### src/rtl/vis_wb_responder_pkg.sv
// Shared register map, status/control bit positions and sizing helper for
// the visibility Wishbone responder.
package vis_wb_responder_pkg;

    localparam logic [15:0] VIS_REG_STATUS = 16'h0000;
    localparam logic [15:0] VIS_REG_DATA   = 16'h0001;
    localparam logic [15:0] VIS_REG_CTRL   = 16'h0002;
    localparam logic [15:0] VIS_REG_FRAMES = 16'h0003;

    localparam int ST_AVAIL    = 0;
    localparam int ST_FULL     = 1;
    localparam int ST_TLAST    = 2;
    localparam int ST_UNDERRUN = 3;

    localparam int CTRL_CLR_UNDERRUN = 0;
    localparam int CTRL_FLUSH        = 1;

    // Bytes needed to serialise one (re, im) pair.
    function automatic int bytes_per_entry(input int data_bits);
        return 2 * (data_bits / 8);
    endfunction

endpackage

### src/rtl/vis_pair_fifo.sv
// Small synchronous FIFO holding {tlast, im, re} visibility entries.
// Flush empties it in one cycle and discards a push arriving in that cycle.
module vis_pair_fifo #(
    parameter int WIDTH = 65,
    parameter int ABITS = 1
) (
    input  logic             clk_i,
    input  logic             rst_i,
    input  logic             push,
    input  logic             pop,
    input  logic             flush,
    input  logic [WIDTH-1:0] din,
    output logic [WIDTH-1:0] head,
    output logic [ABITS:0]   count,
    output logic             full,
    output logic             empty
);

    localparam int DEPTH = 2 ** ABITS;

    logic [WIDTH-1:0] mem [DEPTH];
    logic [ABITS-1:0] wr_ptr;
    logic [ABITS-1:0] rd_ptr;
    logic             do_push;
    logic             do_pop;

    assign full    = (count == (ABITS + 1)'(DEPTH));
    assign empty   = (count == '0);
    assign head    = mem[rd_ptr];
    assign do_push = push & ~full & ~flush;
    assign do_pop  = pop & ~empty & ~flush;

    // Pointer and occupancy bookkeeping; flush wins over everything.
    always_ff @(posedge clk_i or posedge rst_i) begin
        // NOTE: sequential state uses non-blocking assignments so every flop samples pre-edge values.
        if (rst_i) begin
            wr_ptr <= '0;
            rd_ptr <= '0;
            count  <= '0;
        end else if (flush) begin
            wr_ptr <= '0;
            rd_ptr <= '0;
            count  <= '0;
        end else begin
            if (do_push) wr_ptr <= wr_ptr + 1'b1;
            if (do_pop)  rd_ptr <= rd_ptr + 1'b1;
            case ({do_push, do_pop})
                2'b10:   count <= count + 1'b1;
                2'b01:   count <= count - 1'b1;
                default: count <= count;
            endcase
        end
    end

    // Entry storage write port.
    always_ff @(posedge clk_i) begin
        // NOTE: storage has no reset; the count/pointers alone define which entries are valid.
        if (do_push) mem[wr_ptr] <= din;
    end

endmodule

### src/rtl/vis_wb_responder.sv
// Wishbone classic 8-bit slave serving buffered correlator visibility pairs
// byte by byte, with STATUS, DATA, CONTROL and FRAMES registers.
module vis_wb_responder
    import vis_wb_responder_pkg::*;
#(
    parameter int DATA_BITS = 32,
    parameter int ABITS     = 1,
    parameter int ADDR_BITS = 16
) (
    input  logic                 clk_i,
    input  logic                 rst_i,
    input  logic                 cyc_i,
    input  logic                 stb_i,
    input  logic                 we_i,
    input  logic [ADDR_BITS-1:0] adr_i,
    input  logic [7:0]           dat_i,
    output logic [7:0]           dat_o,
    output logic                 ack_o,
    output logic                 rty_o,
    output logic                 err_o,
    input  logic                 s_tvalid_i,
    output logic                 s_tready_o,
    input  logic                 s_tlast_i,
    input  logic [DATA_BITS-1:0] s_revis_i,
    input  logic [DATA_BITS-1:0] s_imvis_i,
    output logic                 frame_o
);

    localparam int BPE        = bytes_per_entry(DATA_BITS);
    localparam int IDX_BITS   = $clog2(BPE);
    localparam int ENTRY_BITS = 2 * DATA_BITS + 1;
    localparam int DEPTH      = 2 ** ABITS;

    logic [ENTRY_BITS-1:0]  head;
    logic [ABITS:0]         count;
    logic                   full;
    logic                   empty;
    logic [IDX_BITS-1:0]    byte_idx;
    logic                   underrun;
    logic [7:0]             frames;
    logic [2*DATA_BITS-1:0] pair_bits;
    logic [7:0]             head_byte;
    logic [7:0]             status;
    logic                   head_tlast;
    logic                   last_byte;
    logic                   req;
    logic                   is_status, is_data, is_ctrl, is_frames;
    logic                   data_rd_ok, data_rd_empty, ctrl_wr;
    logic                   push, pop, flush, clr_underrun;

    assign s_tready_o = ~rst_i & (count != (ABITS + 1)'(DEPTH));
    assign push       = s_tvalid_i & s_tready_o;

    vis_pair_fifo #(
        .WIDTH(ENTRY_BITS),
        .ABITS(ABITS)
    ) u_fifo (
        .clk_i (clk_i),
        .rst_i (rst_i),
        .push  (push),
        .pop   (pop),
        .flush (flush),
        .din   ({s_tlast_i, s_imvis_i, s_revis_i}),
        .head  (head),
        .count (count),
        .full  (full),
        .empty (empty)
    );

    // Request decode, byte selection and side-effect strobes.
    always_comb begin
        // NOTE: every always_comb output gets a default first so no latch can be inferred.
        req           = cyc_i & stb_i & ~(ack_o | rty_o | err_o);
        is_status     = (adr_i == ADDR_BITS'(VIS_REG_STATUS));
        is_data       = (adr_i == ADDR_BITS'(VIS_REG_DATA));
        is_ctrl       = (adr_i == ADDR_BITS'(VIS_REG_CTRL));
        is_frames     = (adr_i == ADDR_BITS'(VIS_REG_FRAMES));
        head_tlast    = head[ENTRY_BITS-1];
        pair_bits     = {head[DATA_BITS-1:0], head[2*DATA_BITS-1:DATA_BITS]};
        head_byte     = pair_bits[8*(BPE-1-32'(byte_idx)) +: 8];
        last_byte     = (byte_idx == IDX_BITS'(BPE - 1));
        data_rd_ok    = req & is_data & ~we_i & ~empty;
        data_rd_empty = req & is_data & ~we_i & empty;
        ctrl_wr       = req & is_ctrl & we_i;
        pop           = data_rd_ok & last_byte;
        flush         = ctrl_wr & dat_i[CTRL_FLUSH];
        clr_underrun  = ctrl_wr & dat_i[CTRL_CLR_UNDERRUN];
        status               = '0;
        status[ST_AVAIL]     = ~empty;
        status[ST_FULL]      = full;
        status[ST_TLAST]     = ~empty & head_tlast;
        status[ST_UNDERRUN]  = underrun;
    end

    // Registered single-cycle Wishbone response and read data.
    always_ff @(posedge clk_i or posedge rst_i) begin
        if (rst_i) begin
            ack_o   <= 1'b0;
            rty_o   <= 1'b0;
            err_o   <= 1'b0;
            frame_o <= 1'b0;
            dat_o   <= '0;
        end else begin
            ack_o   <= 1'b0;
            rty_o   <= 1'b0;
            err_o   <= 1'b0;
            frame_o <= 1'b0;
            if (req) begin
                if (is_data && !we_i) begin
                    if (!empty) begin
                        ack_o   <= 1'b1;
                        dat_o   <= head_byte;
                        frame_o <= last_byte & head_tlast;
                    end else begin
                        rty_o <= 1'b1;
                    end
                end else if (is_ctrl) begin
                    ack_o <= 1'b1;
                    if (!we_i) dat_o <= 8'h00;
                end else if ((is_status || is_frames) && !we_i) begin
                    ack_o <= 1'b1;
                    dat_o <= is_status ? status : frames;
                end else begin
                    err_o <= 1'b1;
                end
            end
        end
    end

    // Byte serialiser position, underrun flag and frame counter.
    always_ff @(posedge clk_i or posedge rst_i) begin
        if (rst_i) begin
            byte_idx <= '0;
            underrun <= 1'b0;
            frames   <= '0;
        end else begin
            if (flush)           byte_idx <= '0;
            else if (data_rd_ok) byte_idx <= last_byte ? '0 : byte_idx + 1'b1;

            if (flush || clr_underrun) underrun <= 1'b0;
            else if (data_rd_empty)    underrun <= 1'b1;

            if (pop && head_tlast) frames <= frames + 8'd1;
        end
    end

endmodule

### config.mk
export PLATFORM = ihp-sg13g2
export DESIGN_NAME = vis_wb_responder
export DESIGN_NICKNAME = d
export VERILOG_FILES = /design/src/rtl/vis_wb_responder_pkg.sv /design/src/rtl/vis_pair_fifo.sv /design/src/rtl/vis_wb_responder.sv
export SDC_FILE = /design/constraint.sdc
export NUM_CORES = 1
export LEC_CHECK = 0
export ABC_AREA = 1
export BUFFER_PORTS_ARGS = -buffer_cell sg13g2_buf_2
export CORE_AREA = 24 24 182 185
export DETAILED_ROUTE_END_ITERATION = 8
export DIE_AREA = 0 0 206 209
export PLACE_DENSITY = 0.81
export RECOVER_POWER = 50
export SLEW_MARGIN = 20
export SYNTH_ARGS = -nofsm -noshare
export SYNTH_HDL_FRONTEND = slang
export SYNTH_SLANG_ARGS = --single-unit
### constraint.sdc
create_clock -name clk_i -period 1.5 [get_ports clk_i]
set_input_delay 0.3 -clock clk_i [delete_from_list [all_inputs] [get_ports clk_i]]
set_output_delay 0.3 -clock clk_i [all_outputs]
set_load 0.01 [all_outputs]
==> impl_metrics.tcl, run 1 <==
set metrics [dict create \
    synth_cell_type_count 30 \
    cpMostUsedCell "nand3_1" \
    cp_top_family "simple AND/OR/NAND/NOR gates" \
    finClkSkew_ns 0.0128 \
    status "finished, violations left" \
    diodes 0 \
    routed-wl-metal3_um 13400 \
    ys_ff_latch 158 \
    h-tree-depth 5 \
    grt_max_degree 17 \
    drt_iter0_drc 409 \
    cts_num_sinks 158 \
    grt_use_total 0.0898 \
    wl_per_cell_um 23.3 \
    cts_tree "built" \
    muxShareOfSynthArea 0.00256 \
    layout.nets 1335 \
    gp_congestion 0.543 \
    layout-drive-gt1-share 0.163 \
    io_pins 108 \
    synth_common_cells "204 x nand2_1, 159 x o21ai_1, 158 x dfrbpq_1, 120 x inv_1, 55 x a21oi_1" \
    max_slew_margin 0.861 \
    rows 41 \
    syn2layout_area_growth_pct 26.3 \
    die_w_um 206 \
    cap_violations 0 \
    routed_wl_um 28900 \
    fmax_ghz 0.702 \
    min-delay-path-class "primary input to register" \
    maxSlewViolCount 0 \
    cp.arrival_ns 1.67 \
    dp_slack_ns -0.0993 \
    final.period_utilization 0.950 \
    num_tap_cells 0 \
    grt_setup_unrepaired "yes" \
    end_kind "register" \
    synth_comb_area_leader "simple AND/OR/NAND/NOR gates" \
    setup_viol 0 \
    worst_path_max_delay_cell "dfrbpq_1" \
    die_h_um 209 \
    core_um2 24500 \
    syn_inst 901 \
    drv_fanout 1 \
    initial_core_util 0.579 \
    violations "fanout limit" \
    vdd_drop_max_uv 12000 \
    antenna_left 0 \
    leakagePower_nw 541 \
    synth_area_leaders "dfrbpq_1 55%, nand2_1 10%, o21ai_1 10%" \
    critPathMaxFanout 8 \
    critPathKind "register to register" \
    clk_pin_slew_worst_paths_ns 0.03 \
    vias 6714 \
    final_hold_viol_count 0 \
    port_buffers 101 \
    antenna_found_initial 0 \
    drt-metal2-wl_um 14400 \
    synth_ff_type "dfrbpq_1" \
    viasPerCell 5.41 \
    yosysMostFrequentCell "nand2_1" \
    synth-xor-area-share 0.00820 \
    cts-root-buf "buf_8" \
    setup_tns_ns 0 \
    route.metal4.wl_um 1110 \
    yosys.area_share.simple 0.182 \
    synthesis.area_um2 14200 \
    cp-start-kind "register" \
    reg2regPathDepth 8 \
    critPathMaxStageDelay_ns 0.25 \
    synth_compound_area_frac 0.154 \
    cp.required_ns 1.75 \
    overflow 0 \
    synth-seq-area-share 0.547 \
    grt_pass1_wl_um 44800 \
    synth_top_area_frac 0.547 \
    first_pass_iters 5 \
    setup_slack_ns 0.0745 \
    critical_path_buf_inv_count 2 \
    route.detailed.drc 0 \
    numCtsBuffers 49 \
    yosysTopAreaCell "dfrbpq_1" \
    fin_crit_ns 1.43 \
    worst_pin_slew_ns 0.348 \
    holdPathStages 3 \
    crit_path_cell_trace "inv_1, nor2_2, buf_1, a22oi_1, nand3_1, a21o_1, nand3_1, a21oi_1" \
    insertion_delay_ns 0.38 \
    grt_pass1_vias 6889 \
    p_per_area_nw_per_um2 850 \
    syn_avg_cell_area_um2 15.7 \
    dp_hpwl_um 22200 \
    cts.path.max_buffers 3 \
    fin_total_pwr_mw 15.2 \
    ys_warn_count 1 \
    die_area_um2 43100 \
    crit_cells 8 \
]
-- registers in the layout, indices dropped and copies added, names as in the netlist, 2 cells and up --
| signal | cells |
|---|---|
| frames | 8 |
| u_fifo.count | 2 |
| u_fifo.mem | 130 |
| byte_idx | 3 |
| dat_o | 8 |
-- final timing paths --
path / startpoint / endpoint / slack [ns]
max in group asynchronous: rst_i / frames[6]$_DFFE_PP0P_ / 0.92
setup / recovery: byte_idx[1]$_DFFE_PP0P_ / dat_o[1]$_DFFE_PP0P_ / 0.07
hold reg to reg: frames[7]$_DFFE_PP0P_ / frames[7]$_DFFE_PP0P_ / 0.28
hold / removal: s_revis_i[1] / u_fifo.mem[0][1]$_DFFE_PP_ / 0.11
min in group asynchronous: rst_i / rty_o$_DFF_PP0_ / 0.30
setup reg to reg: byte_idx[1]$_DFFE_PP0P_ / dat_o[1]$_DFFE_PP0P_ / 0.07
-- repair_timing --
| item | in CTS | in global routing |
|---|---|---|
| endpoints found under the setup margin | 0 | 76 |
| hold buffers | 0 | 0 |
| resized for setup | 0 | 13 |
| setup buffers | 0 | 6 |
-- metrics by stage --
step                 util  cell area (um2)  hold slack (ns)  cells
finish              0.731            17900            0.110   1240
global route        0.731            17900           0.0581   1240
CTS                 0.729            17800            0.101   1234
detailed placement  0.667            16300            0.277   1183
global placement    0.666            16300            0.275   1182
floorplan               -            15100            0.260   1030
-- where the power goes --
part,switching (mW),internal [mW]
sequential,0.623,7.93
clock,1.41,3.16
combinational,1.12,0.957
total,3.15,12.1
-- routing by layer --
layer,global-route usage,up-vias,part of all wire
Metal2,0.214,2931,0.50
Metal5,0,-,0.00076
Metal3,0.151,193,0.46
Metal4,0.000201,3,0.038
Metal1,-,3587,-
-- cell type report --
cell class                 count  area (um2)
sequential                   158        7740
clock inverter                 2        10.9
clock buffer                  49        1500
inverter                     121         662
fill                        1078        6590
tie                          130         943
multi-input combinational    569        4930
timing repair buffer         211        2100
-- worst register-to-register path, delay by kind of cell (launching register included) --
family,cells,stage delay [ns]
buf+inv,2,0.31
compound gates,3,0.36
simple gates,3,0.38
flops,1,0.25
-- cell usage in the layout, fill, tap and decap left out, types with 3 or more instances in the layout --
master / n
nand2_1: 204
o21ai_1: 159
dfrbpq_1: 158
tiehi: 130
inv_1: 121
buf_2: 102
buf_1: 85
buf_8: 56
a21oi_1: 55
nand3_1: 38
nor2_1: 29
a22oi_1: 20
buf_16: 16
nor2_2: 14
nor3_1: 10
nor2b_1: 6
xnor2_1: 6
nand2b_1: 5
nand2_2: 4
nand4_1: 4
nor2b_2: 3
nor3_2: 3
-- cell families after synthesis --
logic type             Yosys count
AO/OA/AOI/OAI                  236
XOR/XNOR                         8
buffers and inverters          173
flip-flops                     158
multiplexers                     2
other                            1
AND/OR/NAND/NOR                323
(Power assumes the default switching activity.)
==> run 2: changes to the inputs <==
--- a/config.mk
+++ b/config.mk
@@ -7,10 +7,10 @@
 export LEC_CHECK = 0
 export ABC_AREA = 1
 export BUFFER_PORTS_ARGS = -buffer_cell sg13g2_buf_2
-export CORE_AREA = 24 24 182 185
+export CORE_AREA = 24 24 139 255
 export DETAILED_ROUTE_END_ITERATION = 8
-export DIE_AREA = 0 0 206 209
-export PLACE_DENSITY = 0.81
+export DIE_AREA = 0 0 163 279
+export PLACE_DENSITY = 0.78
 export RECOVER_POWER = 50
 export SLEW_MARGIN = 20
 export SYNTH_ARGS = -nofsm -noshare
==> constraint.sdc (replaced) <==
create_clock -name clk_i -period 1.8 [get_ports clk_i]
set_input_delay 0.36 -clock clk_i [delete_from_list [all_inputs] [get_ports clk_i]]
set_output_delay 0.36 -clock clk_i [all_outputs]
set_load 0.01 [all_outputs]
==> run 2 against run 1 <==
Compared with the run above: the run still ends with fanout limit unresolved; clock skew decreased by 0.0062 ns; total power decreased by 17%; routed wire length increased by 2.2%; via count increased by 3.3%; die area increased by 5.6%; first-iteration DRC count increased by 1.7%; clock-buffer cell count unchanged; core utilization decreased by 5.9 points; cell count decreased by 0.73%; non-clock buffer count decreased by 9; sequential share of layout area increased by 0.97 points; largest cell class unchanged.
==> impl_metrics.tcl, run 2 (same netlist as run 1, synthesis figures left out) <==
set metrics [dict create \
    grt_pass1_wl_um 44900 \
    insertion_delay_ns 0.37 \
    drv_fanout 1 \
    violations "fanout limit" \
    clk_pin_slew_worst_paths_ns 0.03 \
    regArea_um2 7740 \
    final_hold_viol_count 0 \
    wl_per_cell_um 24.0 \
    power_frac_clock 0.303 \
    critPathKind "register to register" \
    cts_num_sinks 158 \
    largest_reg_flops 130 \
    cts-root-buf "buf_8" \
    multi_input_area_um2 4870 \
    p_sw_mw 2.60 \
    cap_violations 0 \
    vdd_drop_max_uv 13700 \
    post_cts.repair.setup_buffers 0 \
    vias 6938 \
    cp.required_ns 2.04 \
    crit_path_cell_trace "nor3_1, nand2b_1, nor2_1, nand3_1, nand3_1, buf_8, buf_1, buf_1, nand2_1, o21ai_1" \
    grtUsagemetal3 0.121 \
    io_pins 108 \
    seqPwrFrac 0.568 \
    die_area_um2 45500 \
    syn2layout_area_growth_pct 23.5 \
    first_pass_iters 5 \
    max_slew_margin 0.875 \
    antenna_found_initial 0 \
    cp_top_family "simple AND/OR/NAND/NOR gates" \
    setup_viol 0 \
    worst_pin_slew_ns 0.314 \
    grt_pass1_vias 6654 \
    die_w_um 163 \
    routed_wl_um 29500 \
    cts_tree "built" \
    final.period_utilization 0.896 \
    fmax_ghz 0.620 \
    top_usage_layer "Metal2" \
    num_tap_cells 0 \
    critPathMaxFanout 8 \
    combinationalPowerShare 0.130 \
    die_h_um 279 \
    viasPerCell 5.64 \
    p_per_area_nw_per_um2 717 \
    antenna_left 0 \
    numCtsBuffers 49 \
    critical_path_buf_inv_count 3 \
    h-tree-depth 5 \
    overflow 0 \
    final_common_cell "nand2_1" \
    end_kind "register" \
    route.detailed.drc 0 \
    rows 60 \
    cts_resized 0 \
    dp_hpwl_um 23000 \
    use_metal2 0.242 \
    p_int_mw 9.95 \
    grt_setup_unrepaired "no" \
    initial_core_util 0.544 \
    cp-start-kind "register" \
    layout.nets 1326 \
    gp_congestion 0.550 \
    fin_util 0.672 \
    min-delay-path-class "primary input to register" \
    layout_common_cells "205 x nand2_1, 159 x o21ai_1, 158 x dfrbpq_1, 130 x tiehi, 122 x inv_1" \
    maxSlewViolCount 0 \
    fin_crit_ns 1.61 \
    cp.arrival_ns 1.86 \
    cts.path.max_buffers 3 \
    core_um2 26000 \
    metal4_usage 0.00586 \
    grt_max_degree 17 \
    largest_register "u_fifo.mem" \
    setup_tns_ns 0 \
    status "finished, violations left" \
    grt_use_total 0.0887 \
    worst_path_max_delay_cell "buf_1" \
    reg_top3 "u_fifo.mem (130), dat_o (8), frames (8)" \
    leakagePower_nw 632 \
    diodes 0 \
    port_buffers 101 \
    fill_cells 1334 \
    hold_buffers 0 \
    finClkSkew_ns 0.00666 \
    critPathMaxStageDelay_ns 0.19 \
    sw_frac_of_total 0.207 \
    timing.hold.ws_ns 0.178 \
    drt_iter0_drc 416 \
    layout-drive-gt1-share 0.140 \
]
## run 2: metrics by stage
step / total power [mW] / instance area [um2] / cells / setup slack (ns)
detailed placement: 8.75 / 16100 / 1180 / 0.102
finish: 12.5 / 17500 / 1231 / 0.187
global placement: 8.64 / 16100 / 1180 / 0.131
floorplan: 8.24 / 15100 / 1030 / 0.415
global route: 13.1 / 17500 / 1231 / 0.0625
CTS: 12.6 / 17600 / 1231 / 0.261
## run 2: layout make-up
| cell class | instances | share of cell area |
|---|---|---|
| Timing Repair Buffer | 202 | 0.101 |
| Clock buffer | 49 | 0.0860 |
| Clock inverter | 2 | 0.000622 |
| Inverter | 121 | 0.0378 |
| Sequential cell | 158 | 0.442 |
| Tie cell | 130 | 0.0539 |
| Multi-Input combinational cell | 569 | 0.279 |
## run 2: worst paths after layout
kind                            slack (ns)                          end  cells after the start             startpoint
worst max register to register        0.19  u_fifo.mem[0][23]$_DFFE_PP_                     10        ack_o$_DFF_PP0_
worst min-delay path                  0.18  u_fifo.mem[0][47]$_DFFE_PP_                      3          s_imvis_i[15]
min in group asynchronous             0.37    u_fifo.wr_ptr$_DFFE_PP0P_                      2                  rst_i
max in group asynchronous             1.16            frame_o$_DFF_PP0_                      3                  rst_i
worst max-delay path                  0.19  u_fifo.mem[0][23]$_DFFE_PP_                     10        ack_o$_DFF_PP0_
worst min register to register        0.29        frames[7]$_DFFE_PP0P_                      1  frames[7]$_DFFE_PP0P_
## run 2: layer usage
metal   wire length [um]  vias to the layer above
Metal1                 -                     3565
Metal2             16200                     3135
Metal3             11600                      236
Metal4              1700                        2
Metal5                 9                        -
## run 2: tightest hold or removal path: cells and delay by family
kind | cells | cell delay (ns)
buffers and inverters | 2 | 0.10
AO/OA/AOI/OAI | 1 | 0.06
## run 2: power groups by stage
| stage | sequential, mW | combinational [mW] | clock, mW |
|---|---|---|---|
| floorplan | 6.95 | 1.28 | 0 |
| global placement | 7.11 | 1.53 | 0 |
| detailed placement | 7.15 | 1.60 | 0 |
| CTS | 7.12 | 1.63 | 3.82 |
| global route | 7.22 | 1.85 | 3.99 |
| finish | 7.12 | 1.63 | 3.80 |
==> run 3: changes to the inputs <==
--- a/config.mk
+++ b/config.mk
@@ -7,10 +7,10 @@
 export LEC_CHECK = 0
 export ABC_AREA = 1
 export BUFFER_PORTS_ARGS = -buffer_cell sg13g2_buf_2
-export CORE_AREA = 24 24 139 255
+export CORE_AREA = 24 24 142 262
 export DETAILED_ROUTE_END_ITERATION = 8
-export DIE_AREA = 0 0 163 279
-export PLACE_DENSITY = 0.78
+export DIE_AREA = 0 0 166 286
+export PLACE_DENSITY = 0.77
 export RECOVER_POWER = 50
 export SLEW_MARGIN = 20
 export SYNTH_ARGS = -nofsm -noshare
==> constraint.sdc (replaced) <==
create_clock -name clk_i -period 1.4 [get_ports clk_i]
set_input_delay 0.28 -clock clk_i [delete_from_list [all_inputs] [get_ports clk_i]]
set_output_delay 0.28 -clock clk_i [all_outputs]
set_load 0.01 [all_outputs]
==> run 3 against run 2 <==
Compared with the run above: the run still ends with fanout limit unresolved; critical path depth stayed put; cell count increased by 1.7%; via count down 1.8%; core utilization down 1.2 points; non-clock buffer count up 21; final area increased by 4.0%; sequential share of layout area is 1.7 points lower; critical path type unchanged; highest routed layer is now Metal4.
==> impl_metrics.tcl, run 3 (same netlist as run 1, synthesis figures left out) <==
set metrics [dict create \
    p_sw_mw 3.36 \
    critPathMaxFanout 8 \
    antenna_left 0 \
    routed_wl_um 29300 \
    layout-drive-gt1-share 0.180 \
    h-tree-depth 5 \
    dp_hpwl_um 23300 \
    drv_fanout 1 \
    insertion_delay_ns 0.37 \
    grt_pass1_vias 6871 \
    fmax_ghz 0.733 \
    setup_viol 0 \
    max_slew_margin 0.876 \
    cts-root-buf "buf_8" \
    cp.arrival_ns 1.60 \
    finClkSkew_ns 0.0103 \
    die_area_um2 47500 \
    placed_area_um2 16900 \
    dp.cells 1201 \
    violations "fanout limit" \
    final_common_cell "nand2_1" \
    overflow 0 \
    maxSlewViolCount 0 \
    fin_crit_ns 1.36 \
    cp.required_ns 1.63 \
    io_pins 108 \
    grt_use_total 0.0836 \
    setup_tns_ns 0 \
    reg2reg_from "rty_o$_DFF_PP0_" \
    status "finished, violations left" \
    wl_per_cell_um 23.4 \
    vdd_drop_max_uv 12200 \
    final_hold_viol_count 0 \
    diodes 0 \
    reg2regPathDepth 10 \
    critPathKind "register to register" \
    leakagePower_nw 705 \
    die_h_um 286 \
    p_per_area_nw_per_um2 896 \
    fill_cells 1394 \
    layout.nets 1347 \
    end_kind "register" \
    critPathLaunch "rty_o$_DFF_PP0_" \
    hold_end "u_fifo.mem[1][50]$_DFFE_PP_" \
    cts_num_sinks 158 \
    final_area_um2 18200 \
    worst_pin_slew_ns 0.310 \
    layout_common_cells "203 x nand2_1, 159 x o21ai_1, 156 x dfrbpq_1, 130 x tiehi, 122 x inv_1" \
    r2r_end "u_fifo.mem[1][7]$_DFFE_PP_" \
    drt_iter0_drc 310 \
    largest_reg_flops 130 \
    grt_setup_unrepaired "no" \
    sw_frac_of_total 0.206 \
    syn2layout_area_growth_pct 28.5 \
    rows 62 \
    gp_congestion 0.538 \
    cts_tree "built" \
    core_um2 27600 \
    cts.path.max_buffers 3 \
    port_buffers 101 \
    clk_pin_slew_worst_paths_ns 0.03 \
    cap_violations 0 \
    multi_input_area_um2 4920 \
    num_tap_cells 0 \
    vias 6812 \
    die_w_um 166 \
    first_pass_iters 4 \
    antenna_found_initial 0 \
    holdPathStages 3 \
    regArea_um2 7740 \
    p_int_mw 12.9 \
    viasPerCell 5.44 \
    min-delay-path-class "primary input to register" \
    r2r_slack_ns 0.04 \
    hp-start "s_imvis_i[18]" \
    fin_total_pwr_mw 16.3 \
    cp-start-kind "register" \
    final_cells 1252 \
    reg_top3 "u_fifo.mem (130), dat_o (8), frames (8)" \
    route.detailed.drc 0 \
    numCtsBuffers 49 \
    combinationalPowerShare 0.137 \
    grt_max_degree 17 \
    timing.hold.ws_ns 0.0984 \
    grt_pass1_wl_um 45200 \
    power_frac_clock 0.302 \
    initial_core_util 0.514 \
    post_cts.repair.setup_buffers 0 \
    final.period_utilization 0.974 \
    largest_register "u_fifo.mem" \
    seqPwrFrac 0.561 \
]
run 3: critical path: stages (launching register included):
cell	delay, ns
dfrbpq_1	0.19
nor3_2	0.10
nand2b_2	0.07
nor2_2	0.07
nand3_1	0.18
nand3_1	0.14
buf_4	0.15
buf_8	0.10
buf_1	0.09
nand2_1	0.08
o21ai_1	0.06
run 3: worst max-delay path by stage:
stage	endpoint	depth (start not counted)
global route	u_fifo.mem[1][7]$_DFFE_PP_	10
CTS	u_fifo.mem[1][7]$_DFFE_PP_	10
global placement	u_fifo.mem[1][38]$_DFFE_PP_	13
floorplan	u_fifo.mem[1][13]$_DFFE_PP_	13
finish	u_fifo.mem[1][7]$_DFFE_PP_	10
detailed placement	u_fifo.mem[1][7]$_DFFE_PP_	13
run 3: stage by stage:
stage	utilization	setup WS (ns)
2_1_floorplan	-	0.0952
3_5_place_dp	0.612	-0.198
6_report	0.660	0.0360
4_1_cts	0.667	0.0144
3_3_place_gp	0.612	-0.119
5_1_grt	0.660	0.00642
run 3: area by class of cell:
cell class	count	share of cell area
inverters	121	0.0363
repair buffers	223	0.132
flip-flops and latches	158	0.426
clock buffers	49	0.0827
tie cells	130	0.0518
clock inverters	2	0.000598
multi-input cells	569	0.271
run 3: power groups by stage:
stage / sequential [mW] / clock, mW / combinational, mW
6_report: 9.15 / 4.92 / 2.24
5_1_grt: 9.29 / 5.15 / 2.55
4_1_cts: 9.16 / 4.94 / 2.33
3_5_place_dp: 9.19 / 0 / 2.30
3_3_place_gp: 9.14 / 0 / 2.20
2_1_floorplan: 8.94 / 0 / 1.65
run 3: per-layer routing:
metal	wire length, um	track usage	share of wire	vias to the layer above
Metal1	-	-	-	3618
Metal2	16400	0.233	0.56	2997
Metal3	11500	0.114	0.39	197
Metal4	1370	0.00227	0.047	0
Metal5	0	0	0	-
run 3: timing repair:
action	4_1_cts	5_1_grt
resized for setup	0	8
hold buffers	0	0
setup endpoints to repair	0	32
